**config.mk**
```make
export PLATFORM = asap7
export DESIGN_NAME = mips_mem_arbiter
export DESIGN_NICKNAME = d
export VERILOG_FILES = /design/src/rtl/mips_arb_pkg.sv /design/src/rtl/mips_arb_waitcnt.sv /design/src/rtl/mips_mem_arbiter.sv
export SDC_FILE = /design/constraint.sdc
export NUM_CORES = 1
export LEC_CHECK = 0
export BUFFER_PORTS_ARGS = -buffer_cell BUFx2_ASAP7_75t_R
export CAP_MARGIN = 20
export CORE_ASPECT_RATIO = 0.9
export CORE_MARGIN = 1.2
export CORE_UTILIZATION = 45
export CORNER = BC
export DETAILED_ROUTE_END_ITERATION = 8
export PLACE_DENSITY = 0.81
export SKIP_CTS_REPAIR_TIMING = 1
export SYNTH_ARGS = -nofsm -noshare
export SYNTH_HDL_FRONTEND = slang
export SYNTH_HIERARCHICAL = 1
export SYNTH_MINIMUM_KEEP_SIZE = 0
export SYNTH_SLANG_ARGS = --single-unit
```
**constraint.sdc**
```tcl
# times in ps, capacitances in fF
create_clock -name clk -period 262 [get_ports clk]
set_input_delay 13.1 -clock clk [delete_from_list [all_inputs] [get_ports clk]]
set_output_delay 13.1 -clock clk [all_outputs]
set_load 1 [all_outputs]
```
**src/rtl/mips_arb_pkg.sv**
```systemverilog
// Shared types for the Harvard-core memory arbiter.
// The state enum is common to the top and its helpers.
package mips_arb_pkg;

   typedef enum logic [2:0] {
      IDLE,
      FETCH,
      DECODE,
      DREAD,
      DWRITE,
      COMMIT,
      HALT
   } arb_state_t;

   localparam logic [31:0] ALIGN_MASK = 32'hFFFF_FFFC;

endpackage

```
**src/rtl/mips_arb_waitcnt.sv**
```systemverilog
// Wait-request cycle counter for one bus transfer.
// Raises a sticky timeout once the count reaches the limit.
module mips_arb_waitcnt #(
   parameter int TIMEOUT_CYCLES = 1024
) (
   input  logic clk,
   input  logic reset,
   input  logic clear,
   input  logic waiting,
   output logic timeout
);

   localparam int W = (TIMEOUT_CYCLES < 2) ? 1 : $clog2(TIMEOUT_CYCLES + 1);
   localparam logic [W-1:0] LIMIT = W'(TIMEOUT_CYCLES);

   logic [W-1:0] cnt_q, cnt_d;
   logic         timeout_q, timeout_d;

   // Counter parks at the limit so a long stall cannot wrap it.
   always_comb begin
      cnt_d     = cnt_q;
      timeout_d = timeout_q;
      if (clear) begin
         cnt_d = '0;
      end else if (waiting && cnt_q != LIMIT) begin
         cnt_d = cnt_q + 1'b1;
         if (cnt_d == LIMIT) timeout_d = 1'b1;
      end
   end

   always_ff @(posedge clk) begin
      if (!reset) begin
         cnt_q     <= '0;
         timeout_q <= 1'b0;
      end else begin
         cnt_q     <= cnt_d;
         timeout_q <= timeout_d;
      end
   end

   assign timeout = timeout_q;

endmodule

```
**src/rtl/mips_mem_arbiter.sv**
```systemverilog
// Sequences a Harvard MIPS core onto one unified memory port:
// fetch, decode, optional data access, then a one-cycle commit strobe.
module mips_mem_arbiter
   import mips_arb_pkg::*;
#(
   parameter int TIMEOUT_CYCLES = 1024,
   parameter int CNT_W          = 32
) (
   input  logic             clk,
   input  logic             reset,
   input  logic             cpu_active,
   input  logic [31:0]      cpu_instr_address,
   input  logic [31:0]      cpu_data_address,
   input  logic             cpu_data_read,
   input  logic             cpu_data_write,
   input  logic [31:0]      cpu_data_writedata,
   output logic [31:0]      cpu_instr_readdata,
   output logic [31:0]      cpu_data_readdata,
   output logic             cpu_clock_enable,
   output logic [31:0]      mem_address,
   output logic             mem_read,
   output logic             mem_write,
   output logic [31:0]      mem_writedata,
   input  logic [31:0]      mem_readdata,
   input  logic             mem_waitrequest,
   output logic [CNT_W-1:0] stall_count,
   output logic             bus_timeout,
   output logic             protocol_error
);

   arb_state_t       state_q, state_d;
   logic [31:0]      instr_q, instr_d;
   logic [31:0]      rdata_q, rdata_d;
   logic [31:0]      daddr_q, daddr_d;
   logic [31:0]      dwdata_q, dwdata_d;
   logic             ce_q, ce_d;
   logic             perr_q, perr_d;
   logic [CNT_W-1:0] stall_q, stall_d;
   logic             xfer;

   always_comb begin
      state_d  = state_q;
      instr_d  = instr_q;
      rdata_d  = rdata_q;
      daddr_d  = daddr_q;
      dwdata_d = dwdata_q;
      perr_d   = perr_q;
      unique case (state_q)
         IDLE: state_d = FETCH;
         FETCH: begin
            if (!mem_waitrequest) begin
               instr_d = mem_readdata;
               state_d = DECODE;
            end
         end
         DECODE: begin
            daddr_d  = cpu_data_address & ALIGN_MASK;
            dwdata_d = cpu_data_writedata;
            if (cpu_data_read) begin
               state_d = DREAD;
               if (cpu_data_write) perr_d = 1'b1;
            end else if (cpu_data_write) begin
               state_d = DWRITE;
            end else begin
               state_d = COMMIT;
            end
         end
         DREAD: begin
            if (!mem_waitrequest) begin
               rdata_d = mem_readdata;
               state_d = COMMIT;
            end
         end
         DWRITE: begin
            if (!mem_waitrequest) state_d = COMMIT;
         end
         COMMIT: state_d = cpu_active ? FETCH : HALT;
         HALT: state_d = HALT;
         default: state_d = IDLE;
      endcase
      ce_d    = (state_d == COMMIT);
      stall_d = stall_q;
      if (!ce_q && state_q != HALT && stall_q != '1)
         stall_d = stall_q + 1'b1;
   end

   always_ff @(posedge clk) begin
      if (!reset) begin
         state_q  <= IDLE;
         instr_q  <= '0;
         rdata_q  <= '0;
         daddr_q  <= '0;
         dwdata_q <= '0;
         ce_q     <= 1'b0;
         perr_q   <= 1'b0;
         stall_q  <= '0;
      end else begin
         state_q  <= state_d;
         instr_q  <= instr_d;
         rdata_q  <= rdata_d;
         daddr_q  <= daddr_d;
         dwdata_q <= dwdata_d;
         ce_q     <= ce_d;
         perr_q   <= perr_d;
         stall_q  <= stall_d;
      end
   end

   // Bus strobes decode straight from state so a request is
   // visible in the same cycle the state is entered.
   always_comb begin
      mem_address   = '0;
      mem_read      = 1'b0;
      mem_write     = 1'b0;
      mem_writedata = dwdata_q;
      unique case (state_q)
         FETCH: begin
            mem_address = cpu_instr_address & ALIGN_MASK;
            mem_read    = 1'b1;
         end
         DREAD: begin
            mem_address = daddr_q;
            mem_read    = 1'b1;
         end
         DWRITE: begin
            mem_address = daddr_q;
            mem_write   = 1'b1;
         end
         default: ;
      endcase
   end

   assign xfer = mem_read | mem_write;

   mips_arb_waitcnt #(
      .TIMEOUT_CYCLES(TIMEOUT_CYCLES)
   ) u_waitcnt (
      .clk    (clk),
      .reset  (reset),
      .clear  (xfer & ~mem_waitrequest),
      .waiting(xfer & mem_waitrequest),
      .timeout(bus_timeout)
   );

   assign cpu_instr_readdata = instr_q;
   assign cpu_data_readdata  = rdata_q;
   assign cpu_clock_enable   = ce_q;
   assign stall_count        = stall_q;
   assign protocol_error     = perr_q;

endmodule

```
==> qor.txt, run 1 <==
Int Pwr = 1.88 mW
share of cells above drive strength 1 = 59.5%
core footprint = 248 µm²
Slew @ Worst Pin = 99.1 ps
area grow syn2layout = 40.7%
Cell Pwr Density = 16,000 mW/mm²
number of distinct library cells after synthesis = 37
FF-to-FF End = stall_count[16]
Hold Crit Start = cpu_data_write
Mean Syn Cell Area = 0.127 µm²
Worst Reg-to-Reg Cells = 6
Slew headroom = 69.0%
worst clock skew = 3.84 ps
required time of the critical path = 249 ps
clock sink total = 175
DR vias = 10,400
Design Power = 2.57 mW
final worst path period share = 92.5%
wire per inst = 2.01 µm
largest net degree at the start of global routing = 60
VDD IR max = 0.00911 V
Yosys warnings = 33
Clk pin slew, worst setup/hold paths = 13 ps
Mapped Area = 114 µm²
most numerous cell in the Yosys netlist = DFFHQNx1
full die area = 336 µm²
Max-Cap Viols = 0
vias in the first global route = 8,287
fmax = 4.13 GHz
clock latency at the later pin of the worst-skew pair = 62 ps
Buffers on Ports = 292
setup TNS = 0 ps
n_diodes = 0
Die Span X = 19.2 µm
Final ANT Viol Nets = 0
fin crit period = 242 ps
hold_ws = -12.8 ps
post-synthesis sequential area ratio = 44.7%
busiest grt layer = M2
first-pass GRT wire length = 4.11 mm
Critical Path Max Stage Delay = 40 ps
Synth area leaders = DFFHQNx1 45%, OA211x2 14%, INVx1 6.7%
Overall Global Routing Usage = 9.38%
leakage = 105 nW
failing checks = negative hold slack
first-pass iteration count of the detailed router = 4
detailed placer's ending HPWL = 2.02 mm
most frequent cells after synthesis = 175 x DFFHQNx1, 174 x INVx1, 137 x OA211x2, 72 x OR2x2, 63 x BUFx2
hold path cells = 4
GR Util M4 = 4.89%
Net Sw Power = 0.689 mW
Setup WS pre-CTS = 31.4 ps
critical-path cell list = INVx1 -> AND3x1 -> AO21x2 -> BUFx6f -> AO32x1 -> BUFx2
Max Fanout on Critical Path = 16
status = finished with violations
Fin. Hold Viols = 10
maximum clock path buffer count = 2
FFs w/ async S/R, synth = 0%
Die Height = 17.5 µm
WP buf/inv = 3
Final Slew Violations = 0
Initial Utilization = 46.0%
Clock Power Share = 34.3%
Worst Hold End = state_q[0]
iteration-0 DRC count of the detailed router = 276
Seq cells post-synth = 175
R2R Setup Slk = 33 ps
Final Cell Area = 160 µm²
Sw Ratio = 26.8%
Final GP Congestion = 0.569
RSZ-0062 raised after global routing = false
worst setup margin = 19.6 ps
Mapped Cells = 895
Nets = 1,557
crit start category = flop
M3 global-route usage = 17.7%
TritonCTS clock tree = built
total CTS buffers = 17
combinational power share = 21.4%
Vias/cell = 6.71
DR DRC count = 0
Reg power frac = 44.4%
Top delay family on crit path = buffers and inverters
placed inst area = 135 µm²
final setup fails = 0
slowest stage cell, crit path = DFFHQNx1
critical path arrival = 229 ps
top_reg_cell synth = DFFHQNx1
worst hold path type = input pin to flop
post-synth top area share = 44.7%
Setup CP Type = flop to output pin
row count = 55
overall routed net length = 3.10 mm
Overflow after GRT = 0
htree depth = 4
largest area contributor in the netlist = DFFHQNx1
io pins = 299
M2 GRT Util = 20.2%
endpoint class of the critical path = output pin
root buffer cell = BUFx4
Reg-to-Reg Start = stall_count[1]
-- sequential cells by signal, summed over array words and instances (netlist names) --
| signal | cells |
|---|---|
| daddr_q | 30 |
| state_q | 3 |
| u_waitcnt/cnt_q | 11 |
| cpu_data_readdata | 32 |
| u_waitcnt/timeout | 1 |
| cpu_instr_readdata | 32 |
| protocol_error | 1 |
| stall_count | 32 |
| cpu_clock_enable | 1 |
| mem_writedata | 32 |
-- worst max path at each step --
stage                     cells after the start            start  slack (ps)                 end
final                                         6       state_q[2]          20     mem_address[10]
after global routing                          6       state_q[2]          11     mem_address[31]
after CTS                                     5       state_q[1]         -10     mem_address[10]
after detailed placement                      6  stall_count[14]          31     stall_count[16]
after global placement                        6  stall_count[14]          33     stall_count[16]
after floorplan                               9       state_q[0]          21  u_waitcnt/cnt_q[8]
-- cell usage in the layout, fill, tap and decap left out, drive strengths merged --
master	netlist	layout
OA21	6	6
OA221	1	1
OR3	12	12
BUF	69	597
AND4	11	11
AOI211	4	4
NOR2	11	11
DFFHQN	175	175
AND5	6	6
OR5	4	4
AOI221	2	2
NAND3	4	4
OA211	137	137
AOI21	7	7
AND2	11	11
CKINVDC	0	3
TIELO	1	2
OR4	9	9
AO32	31	31
OR2	72	72
OA31	2	2
AO22	2	2
AND3	27	27
NOR3	6	6
XOR2	2	2
NAND2	53	53
XNOR2	3	3
INV	174	182
AO21	50	50
OAI21	3	3
-- area by class of cell --
cell class / count / area, µm²
clock buffer: 20 / 3.95
clock inverter: 11 / 1.84
fill: 1194 / 87.3
inverter: 174 / 7.61
multi-input combinational: 476 / 50.0
sequential: 175 / 51.0
tap: 110 / 3.21
tie: 2 / 0.0875
timing repair buffer: 577 / 42.7
-- worst reg2reg max path: stages, from the launching register on --
cell	delay, ps
DFFHQNx1	48
OR5x1	38
OR3x2	32
OA31x2	34
BUFx3	28
NAND3x1	19
OA211x2	22
-- power groups by stage --
stage | Sequential, mW | Combinational, mW | Clock, mW
5_1_grt | 1.14 | 0.571 | 0.915
2_1_floorplan | 1.17 | 0.304 | 0
4_1_cts | 1.14 | 0.443 | 0.892
3_3_place_gp | 1.17 | 0.438 | 0
3_5_place_dp | 1.17 | 0.441 | 0
6_report | 1.14 | 0.548 | 0.880
-- routing by layer --
metal | vias up | routed length (µm)
M7 | - | 0
M2 | 5320 | 1040
M4 | 190 | 338
M5 | 2 | 156
M3 | 780 | 1570
M1 | 4081 | -
M6 | 0 | 0
-- per-stage QoR --
step                      cells  utilization, %
after global placement     1251            54.6
after detailed placement   1251            54.6
after global routing       1545            64.8
final                      1545            64.8
after CTS                  1282            57.0
after floorplan             896               -
-- kinds of logic (layout without fill, tap and decap cells) --
logic type | Yosys count | count (layout) | share of synthesized area, %
other | 1 | 2 | 0.0384
XOR/XNOR | 5 | 5 | 0.703
buffers and inverters | 243 | 782 | 11.4
flip-flops | 175 | 175 | 44.7
AND/OR/NAND/NOR | 226 | 226 | 18.8
AO/OA/AOI/OAI | 245 | 245 | 24.4
No activity file was read; power rests on OpenSTA's default activity.
==> inputs of run 2 (changes only) <==
--- a/config.mk
+++ b/config.mk
@@ -13,6 +13,7 @@
 export CORNER = BC
 export DETAILED_ROUTE_END_ITERATION = 8
 export PLACE_DENSITY = 0.81
+export RECOVER_POWER = 50
 export SKIP_CTS_REPAIR_TIMING = 1
 export SYNTH_ARGS = -nofsm -noshare
 export SYNTH_HDL_FRONTEND = slang
==> run 2 against run 1 <==
Effect of this change:
- the flow still finishes with violations (negative hold slack)
- critical endpoint unchanged
- final cell count did not move
- total power barely moved
- sequential power hardly changed
- clock skew about the same
- utilization down 0.071 points
- cell area is 0.11% lower
- global-route usage unchanged
- clock power is essentially flat
==> qor.txt, run 2 (synthesis gave the netlist of run 1 again) <==
status = finished with violations
failing checks = negative hold slack
WL M3 = 1.57 mm
row count = 55
Nets = 1,557
Clock Power Share = 34.3%
first-pass GRT wire length = 4.11 mm
Final GP Congestion = 0.569
Cell Pwr Density = 16,000 mW/mm²
maximum clock path buffer count = 2
Net Sw Power = 0.690 mW
fmax = 4.08 GHz
Clk pin slew, worst setup/hold paths = 13 ps
Buffers on Ports = 292
worst hold path type = input pin to flop
Sw Ratio = 26.9%
largest net degree at the start of global routing = 60
wl on M2 = 1.05 mm
required time of the critical path = 249 ps
wire per inst = 2.00 µm
Initial Utilization = 46.0%
full die area = 336 µm²
DR vias = 10,300
Max-Cap Viols = 0
Slew @ Worst Pin = 139 ps
post-placement cell count = 1,251
htree depth = 4
detailed placer's ending HPWL = 2.02 mm
Vias/cell = 6.65
Worst Reg-to-Reg Cells = 6
Die Height = 17.5 µm
crit start category = flop
Final ANT Viol Nets = 0
M4 WL post-DR = 316 µm
most common cell after layout, fill and taps aside = BUFx2
share of cells above drive strength 1 = 59.4%
Setup WS pre-CTS = 31.4 ps
setup TNS = 0 ps
root buffer cell = BUFx4
vias in the first global route = 8,287
clock latency at the later pin of the worst-skew pair = 62 ps
overall routed net length = 3.10 mm
core footprint = 248 µm²
Reg power frac = 44.3%
clock sink total = 175
Slew headroom = 56.5%
commonest cells after routing, fill and taps aside = 558 x BUFx2, 175 x DFFHQNx1, 174 x INVx1
Filler Cells Inserted = 1,195
worst clock skew = 3.84 ps
TritonCTS clock tree = built
endpoint class of the critical path = output pin
worst setup margin = 16.9 ps
critical path arrival = 232 ps
Setup CP Type = flop to output pin
DR DRC count = 0
final worst path period share = 93.6%
n_diodes = 0
fin crit period = 245 ps
Fin. Hold Viols = 10
hold_ws = -13.0 ps
final setup fails = 0
hold path cells = 4
total CTS buffers = 17
Int Pwr = 1.88 mW
area grow syn2layout = 40.6%
Layout Cells excl Fill = 1,545
Max Fanout on Critical Path = 16
RSZ-0062 raised after global routing = false
combinational power share = 21.3%
io pins = 299
VDD IR max = 0.00912 V
Final Slew Violations = 0
first-pass iteration count of the detailed router = 4
Die Span X = 19.2 µm
Overflow after GRT = 0
leakage = 105 nW
iteration-0 DRC count of the detailed router = 258
Overall Global Routing Usage = 9.38%
## run 2: power groups by stage
stage               registers, mW  clock network [mW]  logic [mW]
CTS                          1.14               0.892       0.443
floorplan                    1.17                   0       0.304
global placement             1.17                   0       0.438
global route                 1.14               0.915       0.570
finish                       1.14               0.881       0.547
detailed placement           1.17                   0       0.441
## run 2: worst paths after layout
check | startpoint | end | slack, ps
max | state_q[2] | mem_address[10] | 17
min | cpu_active | state_q[1] | -13
max reg2reg | state_q[1] | cpu_data_readdata[16] | 24
min reg2reg | stall_count[31] | stall_count[31] | 41
## run 2: metrics by stage
step | power [mW] | util (%) | hold WS, ps | cell area [µm²]
6_report | 2.57 | 64.7 | -13.0 | 160
5_1_grt | 2.63 | 64.7 | -16.6 | 160
4_1_cts | 2.47 | 57.0 | -32.0 | 141
3_5_place_dp | 1.61 | 54.6 | 36.7 | 135
3_3_place_gp | 1.61 | 54.6 | 36.5 | 135
2_1_floorplan | 1.47 | - | 16.1 | 114
## run 2: per-layer routing
| metal | track usage (%) | up-vias |
|---|---|---|
| M1 | - | 4081 |
| M2 | 20.2 | 5277 |
| M3 | 17.7 | 731 |
| M4 | 4.89 | 186 |
| M5 | 3.49 | 2 |
| M6 | 0 | 0 |
| M7 | 0 | - |
## run 2: final cells by class
type / instances / area (µm²) / share of cell area (%)
Clock buffer: 20 / 3.95 / 2.46
Clock inverter: 11 / 1.84 / 1.15
Inverter: 174 / 7.61 / 4.75
Multi-Input combinational cell: 476 / 50.0 / 31.2
Sequential cell: 175 / 51.0 / 31.8
Tap cell: 110 / 3.21 / 2.00
Tie cell: 2 / 0.0875 / 0.0546
Timing Repair Buffer: 577 / 42.6 / 26.6
## run 2: worst max-delay path, cell delays in order, from the launching register on
cell and delay [ps]:
DFFHQNx1 38, BUFx2 23, AND2x2 22, AO21x2 25, BUFx6f 20, AO32x1 24
BUFx2 15
==> inputs of run 3 (changes only) <==
--- a/config.mk
+++ b/config.mk
@@ -5,6 +5,7 @@
 export SDC_FILE = /design/constraint.sdc
 export NUM_CORES = 1
 export LEC_CHECK = 0
+export ABC_AREA = 1
 export BUFFER_PORTS_ARGS = -buffer_cell BUFx2_ASAP7_75t_R
 export CAP_MARGIN = 20
 export CORE_ASPECT_RATIO = 0.9
@@ -12,7 +13,7 @@
 export CORE_UTILIZATION = 45
 export CORNER = BC
 export DETAILED_ROUTE_END_ITERATION = 8
-export PLACE_DENSITY = 0.81
+export PLACE_DENSITY = 0.8
 export RECOVER_POWER = 50
 export SKIP_CTS_REPAIR_TIMING = 1
 export SYNTH_ARGS = -nofsm -noshare
==> run 3 against run 2 <==
Effect of this change:
- non-clock buffer count increased by 17
- global-route usage increased by 0.29 points
- worst setup slack got worse by 13 ps
- via count increased by 9.0%
- largest power group unchanged
- sequential cell count unchanged
- cell area increased by 8.1%
- synthesized cell count increased by 12%
- final cell count increased by 9.2%
- total power increased by 5.3%
- the flow still finishes with violations (negative hold slack)
- clock skew increased by 1.3 ps
- die area increased by 6.8%
==> qor.txt, run 3 <==
WL M3 = 1.71 mm
Final GP Congestion = 0.618
core occupancy in the finished layout = 65.0%
required time of the critical path = 249 ps
Top delay family on crit path = compound AO/OA/AOI/OAI gates
Overflow after GRT = 0
root buffer cell = BUFx4
slowest stage cell, crit path = DFFHQNx1
Clk pin slew, worst setup/hold paths = 16 ps
Initial Utilization = 46.1%
Design Power = 2.70 mW
post-synth top area share = 41.5%
Filler Cells Inserted = 1,184
wl on M2 = 1.14 mm
final worst path period share = 98.6%
Critical Path Max Stage Delay = 45 ps
commonest cells after routing, fill and taps aside = 579 x BUFx2, 210 x OA21x2, 196 x INVx1
n_diodes = 0
most numerous cell in the Yosys netlist = OA21x2
Setup WS pre-CTS = 26.7 ps
hold_ws = -27.1 ps
iteration-0 DRC count of the detailed router = 252
Buffers on Ports = 292
first-pass GRT wire length = 4.46 mm
io pins = 299
Reg area = 51.1 µm²
critical path arrival = 245 ps
Nets = 1,694
Die Height = 18.1 µm
Mean Syn Cell Area = 0.122 µm²
post-placement cell count = 1,372
Layout Cells excl Fill = 1,687
endpoint class of the critical path = output pin
critical-path cell list = INVx3 -> AND3x1 -> AO21x2 -> BUFx3 -> AO32x1 -> BUFx2
Fin. Hold Viols = 24
Final ANT Viol Nets = 0
combinational power share = 21.9%
Reg power frac = 42.2%
largest area contributor in the netlist = DFFHQNx1
TritonCTS clock tree = built
post-synthesis sequential area ratio = 41.5%
crit start category = flop
final setup fails = 0
clock sink total = 175
Max-Cap Viols = 0
share of cells above drive strength 1 = 57.5%
clock latency at the later pin of the worst-skew pair = 64 ps
worst setup margin = 3.59 ps
htree depth = 4
largest net degree at the start of global routing = 58
Cell Pwr Density = 15,600 mW/mm²
Slew headroom = 69.0%
area grow syn2layout = 40.9%
Die Span X = 19.8 µm
vias in the first global route = 8,974
Net Sw Power = 0.810 mW
full die area = 359 µm²
status = finished with violations
Synth area leaders = DFFHQNx1 41%, OA21x2 17%, INVx1 7.0%
Mapped Area = 123 µm²
worst clock skew = 5.19 ps
Sw Ratio = 30.0%
Slew @ Worst Pin = 99.3 ps
detailed placer's ending HPWL = 2.19 mm
Max Fanout on Critical Path = 32
Mapped Cells = 1,005
core footprint = 267 µm²
total CTS buffers = 17
Int Pwr = 1.89 mW
top_reg_cell synth = DFFHQNx1
multi-input logic area = 58.6 µm²
WP buf/inv = 3
most frequent cells after synthesis = 210 x OA21x2, 197 x INVx1, 175 x DFFHQNx1, 94 x NAND2x1, 85 x NOR2x1
VDD IR max = 0.00658 V
number of distinct library cells after synthesis = 33
leakage = 108 nW
Final Slew Violations = 0
Setup CP Type = flop to output pin
most common cell after layout, fill and taps aside = BUFx2
FFs w/ async S/R, synth = 0%
Vias/cell = 6.64
Seq cells post-synth = 175
fin crit period = 258 ps
Yosys warnings = 33
DR DRC count = 0
Clock Power Share = 35.9%
row count = 57
worst hold path type = input pin to flop
DR vias = 11,200
M4 WL post-DR = 414 µm
failing checks = negative hold slack
Overall Global Routing Usage = 9.68%
fmax = 3.87 GHz
maximum clock path buffer count = 2
overall routed net length = 3.47 mm
first-pass iteration count of the detailed router = 4
wire per inst = 2.06 µm
## run 3: cell types whose count changed after synthesis, moves of 13 or more
cell,change
INVx1,+23
OAI21x1,+23
OA21x2,+204
NAND2x1,+41
AOI21x1,+19
NOR2x1,+74
AND3x1,-13
OR2x2,-65
OA211x2,-105
AO21x1,-37
## run 3: worst reg2reg max path, stage by stage (launching register included)
cell and delay [ps]:
DFFHQNx1 45, BUFx2 49, AND3x1 36, BUFx3 33
OA21x2 43, OA21x2 16, BUFx2 14
## run 3: final timing paths
path                                              end  depth (start not counted)  slack [ps]                   from
worst max register to register  cpu_instr_readdata[0]                          6          17             state_q[2]
worst min register to register      u_waitcnt/timeout                          1          38      u_waitcnt/timeout
worst max-delay path                  mem_address[24]                          6           4             state_q[2]
worst min-delay path                 mem_writedata[3]                          3         -27  cpu_data_writedata[3]
## run 3: power groups by stage
stage                     clock network, mW  logic, mW  registers [mW]
final                                 0.968      0.592            1.14
after global routing                   1.00      0.614            1.14
after CTS                             0.971      0.473            1.14
after detailed placement                  0      0.471            1.18
after global placement                    0      0.468            1.17
after floorplan                           0      0.332            1.17
## run 3: kinds of logic (layout without fill, tap and decap cells)
group / count (synthesis) / in the layout / share of synthesized area [%]
buf+inv: 258 / 825 / 10.9
flops: 175 / 175 / 41.5
simple gates: 230 / 230 / 17.8
xor+xnor: 2 / 2 / 0.261
other cells: 1 / 2 / 0.0356
compound gates: 339 / 339 / 29.5
## run 3: final cells by class
| type | instances | area share [%] |
|---|---|---|
| clock buffers | 18 | 2.08 |
| clock inverters | 14 | 2.41 |
| inverters | 199 | 5.10 |
| multi-input cells | 571 | 33.8 |
| flip-flops and latches | 175 | 29.5 |
| well taps | 114 | 1.92 |
| tie cells | 2 | 0.0505 |
| repair buffers | 594 | 25.2 |
## run 3: per-stage QoR
stage	setup TNS, ps	area [µm²]
CTS	0	153
global placement	0	145
finish	0	173
floorplan	0	123
detailed placement	0	145
global route	-1.94	173
## run 3: per-layer routing
layer	share of wire, %	vias up	GRT usage [%]
M1	-	4341	-
M3	49	863	17.3
M6	0	0	0
M2	33	5783	20.6
M4	12	212	5.46
M7	0	-	0
M5	6.1	0	4.77
